$ cat config.mk
export PLATFORM = ihp-sg13g2
export DESIGN_NAME = joint_stepper_bank
export DESIGN_NICKNAME = d
export VERILOG_FILES = /design/src/rtl/joint_stepper_bank.sv
export SDC_FILE = /design/constraint.sdc
export NUM_CORES = 2
export LEC_CHECK = 0
export ABC_AREA = 1
export BUFFER_PORTS_ARGS = -buffer_cell sg13g2_buf_2
export CAP_MARGIN = 10
export CORE_ASPECT_RATIO = 1.75
export CORE_MARGIN = 20
export CORE_UTILIZATION = 35
export DETAILED_ROUTE_END_ITERATION = 10
export GPL_ROUTABILITY_DRIVEN = 0
export HOLD_SLACK_MARGIN = 0.08
export PLACE_DENSITY_LB_ADDON = 0.12
export SYNTH_ARGS = -nofsm -noshare
export SYNTH_HDL_FRONTEND = slang
export SYNTH_SLANG_ARGS = --single-unit
$ cat constraint.sdc
create_clock -name clk -period 11.47 [get_ports clk]
set_input_delay 0.5735 -clock clk [delete_from_list [all_inputs] [get_ports clk]]
set_output_delay 0.5735 -clock clk [all_outputs]
set_load 0.05 [all_outputs]
$ cat src/rtl/joint_stepper_bank.sv
// joint_stepper_bank: N-channel step/dir generator with clamped period,
// DIR setup timing, DIR inversion; JOINT_STEPPER_BANK_LATCH_EN adds fb_latch.
module joint_stepper_bank #(
    parameter int unsigned         CHANNELS          = 5,
    parameter int unsigned         STEP_PULSE_CYCLES = 96,
    parameter int unsigned         DIR_SETUP_CYCLES  = 96,
    parameter logic [CHANNELS-1:0] DIR_INVERT        = '0
) (
    input  logic                    clk,
    input  logic                    rst_n,
    input  logic                    disabled,
    input  logic [CHANNELS-1:0]     jointEnable,
    input  logic [32*CHANNELS-1:0]  jointFreqCmd,
    output logic [32*CHANNELS-1:0]  jointFeedback,
    output logic [CHANNELS-1:0]     STP,
    output logic [CHANNELS-1:0]     DIR
`ifdef JOINT_STEPPER_BANK_LATCH_EN
    ,
    input  logic                    fb_latch
`endif
);

    localparam logic [31:0] MIN_PER = 32'(2 * STEP_PULSE_CYCLES);
    localparam logic [31:0] PW_LOAD = 32'(STEP_PULSE_CYCLES - 1);
    localparam logic [31:0] SU_LOAD = 32'(DIR_SETUP_CYCLES - 1);

    typedef enum logic [1:0] {
        S_IDLE,
        S_SETUP,
        S_WAIT,
        S_PULSE
    } state_t;

    logic [CHANNELS-1:0][31:0] pos_live;

    for (genvar i = 0; i < CHANNELS; i++) begin : g_ch
        logic [31:0] cmd_u;
        logic [31:0] mag;
        logic [31:0] p_eff;
        logic        go;
        logic        cmd_dir;
        state_t      st_q;
        state_t      st_n;
        logic        dir_q;
        logic        dir_n;
        logic        stp_q;
        logic        stp_n;
        logic [31:0] per_q;
        logic [31:0] per_n;
        logic [31:0] su_q;
        logic [31:0] su_n;
        logic [31:0] pw_q;
        logic [31:0] pw_n;
        logic [31:0] pos_q;
        logic [31:0] pos_n;

        // command decode: run request, wanted direction, clamped period
        always_comb begin
            cmd_u   = jointFreqCmd[32*i +: 32];
            go      = jointEnable[i] && !disabled && (cmd_u != '0);
            cmd_dir = !cmd_u[31] && (cmd_u != '0);
            if (cmd_u == 32'h8000_0000) begin
                mag = 32'h7fff_ffff;
            end else if (cmd_u[31]) begin
                mag = ~cmd_u + 32'd1;
            end else begin
                mag = cmd_u;
            end
            p_eff = (mag < MIN_PER) ? MIN_PER : mag;
        end

        // next-state: pulses are never cut short, DIR only moves outside them
        always_comb begin
            st_n  = st_q;
            dir_n = dir_q;
            stp_n = stp_q;
            per_n = per_q;
            su_n  = su_q;
            pw_n  = pw_q;
            pos_n = pos_q;
            unique case (st_q)
                S_IDLE: begin
                    if (go) begin
                        if (cmd_dir == dir_q) begin
                            st_n  = S_WAIT;
                            per_n = '0;
                        end else begin
                            dir_n = cmd_dir;
                            su_n  = SU_LOAD;
                            st_n  = S_SETUP;
                        end
                    end
                end
                S_SETUP: begin
                    if (!go) begin
                        st_n = S_IDLE;
                    end else if (su_q == '0) begin
                        st_n  = S_WAIT;
                        per_n = '0;
                    end else begin
                        su_n = su_q - 32'd1;
                    end
                end
                S_WAIT: begin
                    per_n = per_q + 32'd1;
                    if (!go) begin
                        st_n = S_IDLE;
                    end else if (cmd_dir != dir_q) begin
                        dir_n = cmd_dir;
                        su_n  = SU_LOAD;
                        st_n  = S_SETUP;
                    end else if (per_q >= p_eff - 32'd1) begin
                        stp_n = 1'b1;
                        pos_n = dir_q ? pos_q + 32'd1 : pos_q - 32'd1;
                        per_n = '0;
                        pw_n  = PW_LOAD;
                        st_n  = S_PULSE;
                    end
                end
                S_PULSE: begin
                    per_n = per_q + 32'd1;
                    if (pw_q == '0) begin
                        stp_n = 1'b0;
                        st_n  = go ? S_WAIT : S_IDLE;
                    end else begin
                        pw_n = pw_q - 32'd1;
                    end
                end
                default: begin
                    st_n = S_IDLE;
                end
            endcase
        end

        // channel registers, synchronous reset may cut a pulse short
        always_ff @(posedge clk) begin
            if (!rst_n) begin
                st_q  <= S_IDLE;
                dir_q <= 1'b0;
                stp_q <= 1'b0;
                per_q <= '0;
                su_q  <= '0;
                pw_q  <= '0;
                pos_q <= '0;
            end else begin
                st_q  <= st_n;
                dir_q <= dir_n;
                stp_q <= stp_n;
                per_q <= per_n;
                su_q  <= su_n;
                pw_q  <= pw_n;
                pos_q <= pos_n;
            end
        end

        assign STP[i]      = stp_q;
        assign DIR[i]      = dir_q ^ DIR_INVERT[i];
        assign pos_live[i] = pos_q;
    end

`ifdef JOINT_STEPPER_BANK_LATCH_EN
    logic [CHANNELS-1:0][31:0] snap_q;

    // capture every channel on the same edge so the host sees one instant
    always_ff @(posedge clk) begin
        if (!rst_n) begin
            snap_q <= '0;
        end else if (fb_latch) begin
            snap_q <= pos_live;
        end
    end

    assign jointFeedback = snap_q;
`else
    assign jointFeedback = pos_live;
`endif

endmodule
======== After elaboration in Yosys (flattened, before gate mapping) ========
Cells that the tools add are included.
cells by class
  $mul .................................... 0
  shifts and indexed selects .............. 0
  reductions and logical operators ........ 91
  eq/ne operators ......................... 100
  bitwise gates (word level) .............. 10
  divide/modulo/power cells ............... 0
  add/sub/neg operators ................... 35
  order comparisons ....................... 10
  multiplexer cells ....................... 220
operator list
  cell                                                 number
  two-way mux 32 bit                                   105
  case mux 32 bit (4 select lines)                     5
  subtractor 32 x 1 -> 32 bit, second input constant   20
  adder 32 x 1 -> 32 bit, second input constant        15
  case mux 32 bit (3 select lines)                     5
  logical NOT 32 bit                                   10
  case mux 32 bit (2 select lines)                     5
  == test 32 bit, second input constant                5
  greater-or-equal comparator 32 bit                   5
  < comparator 32 x 8 -> 1 bit, second input constant  5
  inverter 32 bit                                      5
  nonzero test 32 bit                                  5
  inequality test 2 bit, second input constant         60
  two-way mux 2 bit                                    45
  AND reduction 5 bit                                  15
  AND reduction 4 bit                                  15
  two-way mux 1 bit                                    40
  case mux 2 bit (4 select lines)                      5
  AND reduction 7 bit                                  5
  == test 2 bit, second input constant                 10
  inequality test 4 bit, second input constant         5
  case mux 1 bit (2 select lines)                      10
  nonzero test 2 bit                                   10
  logical AND 1 bit                                    15
  other kinds (8)                                      41
word-level totals
  ROM bits ................................ 0
  memories kept ........................... 0
  word-level logic and storage cells ...... 501
  latch bits .............................. 0
  bits of input ports ..................... 168
  memory bits (writable) .................. 0
  register bits ........................... 660
  output and inout bits ................... 170

======== Logic depth before layout (Yosys ltp) ========
  depth after elaboration ................. 12
  mapped depth ............................ 68
  depth with buffers taken out ............ 66

======== Worst setup path before layout ========
Ideal clock, no wire load.
  path type ............................... input port to flip-flop
  start point ............................. in jointFreqCmd[1]
  end point ............................... reg g_ch[0].pw_q[0]
  data arrival time ....................... 4482 ps
  stages on the path ...................... 54
  setup slack ............................. 6864 ps
  data required time ...................... 11345 ps
  setup time .............................. 125 ps
  path buffers ............................ 9
  cell sequence ........................... buf_8 > inv_1 > nand4_1 > nor2_2 > nand3b_1 > nor2_2 > nand4_1 > nor3_1 > buf_4 > nand2_2 > nor2b_2 > nand2_2 > nor2_1 > nor2_2 > nand2_1 > nand2_2 > nor3_1 > nand2_1 > [18 not listed] > nor3_1 > nand2_1 > nor2b_1 > nand2_1 > nand2_1 > nand2_1 > nand2_1 > nand2_1 > nand2_1 > nand2_1 > nand2_2 > nand2_2 > buf_8 > nand2_2 > buf_16 > buf_16 > nand2_1 > a21oi_2
on the way
  word-level cells in the longest chain between the ends .. 10
  elaborated cells between the ends (all ways) .. 17
  those cells by class .................... add/sub: 2; order compare: 2; eq/ne: 5; mux: 3; bitwise: 1; reduce/logical: 4
RTL lines
  what                                line  RTL
  from (decl)                         13    input logic [32*CHANNELS-1:0] jointFreqCmd,
  inverter 32 bit                     65    mag = ~cmd_u + 32'd1;
  adder 32 x 1 -> 32 bit              65
  two-way mux 32 bit                  64    end else if (cmd_u[31]) begin
  two-way mux 32 bit                  62    if (cmd_u == 32'h8000_0000) begin
  < comparator 32 x 8 -> 1 bit        69    p_eff = (mag < MIN_PER) ? MIN_PER : mag;
  two-way mux 32 bit                  69
  subtractor 32 x 1 -> 32 bit         112   end else if (per_q >= p_eff - 32'd1) begin
  greater-or-equal comparator 32 bit  112
  inequality test 2 bit (no line)     n/a
  AND reduction 5 bit (no line) *     n/a
  to (signal assigned)                151   pw_q <= pw_n;
  to (decl)                           52    logic [31:0] pw_q;
Mark *: on every way between the ends. The rest lies on a longest branch, timed or not.
A chain may end at the register's enable or synchronous reset.

======== Final worst setup path ========
  start point ............................. in jointFreqCmd[128]
  end point ............................... reg g_ch[4].pw_q[5]
on the way
  word-level cells in the longest chain between the ends .. 10
  elaborated cells between the ends (all ways) .. 17
  those cells by class .................... add/sub: 2; order compare: 2; eq/ne: 5; mux: 3; bitwise: 1; reduce/logical: 4
RTL lines
  what                                line
  inverter 32 bit                     65
  adder 32 x 1 -> 32 bit              65
  two-way mux 32 bit                  64
  two-way mux 32 bit                  62
  < comparator 32 x 8 -> 1 bit        69
  two-way mux 32 bit                  69
  subtractor 32 x 1 -> 32 bit         112
  greater-or-equal comparator 32 bit  112
  inequality test 2 bit (no line)     n/a
  AND reduction 5 bit (no line) *     n/a
  to (signal assigned)                151
  to (decl)                           52
Marks and branches as above.

==> flow_metrics.tcl <==
set metrics [dict create \
    status "finished with violations" \
    violations "fanout limit" \
    synth.area.top_cells "dfrbpq_1, nand2_1, nor2_1, a21oi_1, o21ai_1" \
    grt_usage 0.0793 \
    cp.arrival_ns 6.56 \
    syn_inst 7688 \
    port_buffers 337 \
    boundaryPins 338 \
    fin_skew_ns 0.0284 \
    start_util 0.353 \
    cts_max_path_buffers 3 \
    avgSynthCellArea_um2 12.5 \
    fin_setup_tns_ns 0 \
    drv_fanout 1 \
    wl_um 199000 \
    viasPerCell 5.47 \
    ys_dominant_reg_cell "dfrbpq_1" \
    nets 8786 \
    crit_path_frequent_cell "nand2_1" \
    r2r_cells 59 \
    htree_levels 4 \
    cp-end-kind "flip-flop" \
    grt_use_metal4 0.00155 \
    fin_crit_sh 0.552 \
    synth_area_um2 96100 \
    synth.top_cell.area_share 0.337 \
    cts_sinks 660 \
    final_area_um2 104000 \
    fmax_mhz 158 \
    grt_pass1_wl_um 310000 \
    yosysWarnings 1 \
    crit_required_ns 11.69 \
    synth-seq-cells 660 \
    synth_compound_area_frac 0.121 \
    hold_viol 0 \
    tightestPinTransition_ns 0.543 \
    cts_root_buffer "buf_16" \
    synth.largest_area_cell "dfrbpq_1" \
    synthMuxAreaShare 0 \
    insertion_delay_ns 0.38 \
    final_common_cell "nand2_1" \
    max_stage_delay_ns 0.27 \
    leakage_nw 10800 \
    maxCapViolations 0 \
    dp_hpwl_um 161000 \
    yosysSeqAreaShare 0.337 \
    cts_setup_buffers 0 \
    synth.distinct_cells 41 \
    powerDensity_nw_per_um2 78.5 \
    fin_crit_ns 6.33 \
    grt_setup_unrepaired "false" \
    core_um2 272000 \
    hp-class "reg2reg" \
    hold_depth 2 \
    die_h_um 733 \
    syn2layout_area_growth_pct 8.08 \
    critPathLaunchType "input port" \
    utilization 0.382 \
    dieArea_um2 320000 \
    synth-simple-area-share 0.337 \
    antenna_found_initial 0 \
    diodes 0 \
    slowest_stage "nand4_1" \
    grt.overflow.total 0 \
    nFillCells 18100 \
    drv_slew 0 \
    layout.cells.most_common_list "nand2_1, nor2_1, inv_1" \
    cp_max_fo 8 \
    num_rows 182 \
    final_cells 8630 \
    cts_tree "built" \
    cts_resized 0 \
    place_area_um2 98700 \
    dp_cells 8516 \
    critPathKind "in2reg" \
    nWellTaps 0 \
    synth_comb_area_leader "simple AND/OR/NAND/NOR gates" \
    ir_worst_vdd_v 0.00273 \
    drive_gt1_frac 0.0972 \
    cts_buffers 100 \
    final_antenna_net_count 0 \
    grt_util_metal2 0.206 \
    cts_hold_buf 0 \
    hold_ws_ns 0.271 \
    first_global_vias 46700 \
    grt_max_degree 17 \
    synth-xor-area-share 0.0710 \
    clk_pin_slew_ns 0.03 \
    detail_route.first_pass.iterations 5 \
    wl_per_cell_um 23.0 \
    busiest_layer "Metal2" \
    first_iter_violations 2100 \
    num_vias 47200 \
    drc 0 \
    setup_viol 0 \
    fp.dieW_um 436 \
    grt_use_metal3 0.118 \
    slew_headroom 0.784 \
]
[final timing paths]
check,startpoint,end,slack (ns)
setup / recovery,jointFreqCmd[128],g_ch[4].pw_q[5],5.14
hold / removal,g_ch[3].su_q[31],g_ch[3].su_q[31],0.27
setup reg to reg,g_ch[2].pw_q[0],g_ch[2].pw_q[12],5.70
hold reg to reg,g_ch[3].su_q[31],g_ch[3].su_q[31],0.27
[stage by stage]
stage / power, W / worst slack [ns]
floorplan: 0.00557 / 6.86
global placement: 0.00593 / 4.82
detailed placement: 0.00598 / 4.70
CTS: 0.00822 / 5.15
global route: 0.00863 / 4.36
finish: 0.00815 / 5.14
[cells by family (layout without fill, tap and decap cells)]
kind of cell    count (synthesis)  in the layout
simple gates                 3899           3899
buf+inv                      1416           1699
compound gates               1242           1242
flops                         660            660
xor+xnor                      470            470
other cells                     1            660
[power breakdown]
part | internal, W | switching [W]
clock network | 0.00143 | 0.000765
logic | 0.000826 | 0.00169
registers | 0.00335 | 0.0000852
total | 0.00561 | 0.00254
[synthesized netlist by cell type, types with 59 or more instances]
cell / instances
a21oi_1: 579
and2_1: 60
buf_1: 341
buf_16: 70
dfrbpq_1: 660
inv_1: 785
inv_2: 59
nand2_1: 1264
nand2_2: 75
nand2b_1: 155
nand3_1: 363
nor2_1: 1033
nor2_2: 161
nor2b_1: 293
nor3_1: 284
o21ai_1: 562
xnor2_1: 322
xor2_1: 148
[per-layer routing]
metal	part of all wire	wire length, µm	up-vias
Metal1	-	-	26000
Metal3	0.41	80500	601
Metal5	0.000015	3	-
Metal4	0.021	4250	2
Metal2	0.57	114000	20600
[layout make-up]
cell class,instances,area [µm²],area share
multi-input cells,5611,50800,0.489
flip-flops and latches,660,32300,0.311
repair buffers,722,5850,0.0564
clock buffers,113,5130,0.0494
inverters,863,4930,0.0475
tie cells,660,4790,0.0461
clock inverters,1,10.9,0.000105
[critical path: cells and delay by family]
| family | cells | cell delay [ns] |
|---|---|---|
| AND/OR/NAND/NOR | 36 | 4.46 |
| buffers and inverters | 6 | 1.02 |
| AO/OA/AOI/OAI | 4 | 0.47 |
[sequential cells by signal, indices dropped and copies added, names as in the netlist]
signal and cells:
g_ch.dir_q 5, g_ch.pos_q 160, g_ch.pw_q 160, g_ch.stp_q 5, g_ch.st_q 10, g_ch.per_q 160
g_ch.su_q 160
Power figures use the tool's default switching activity.
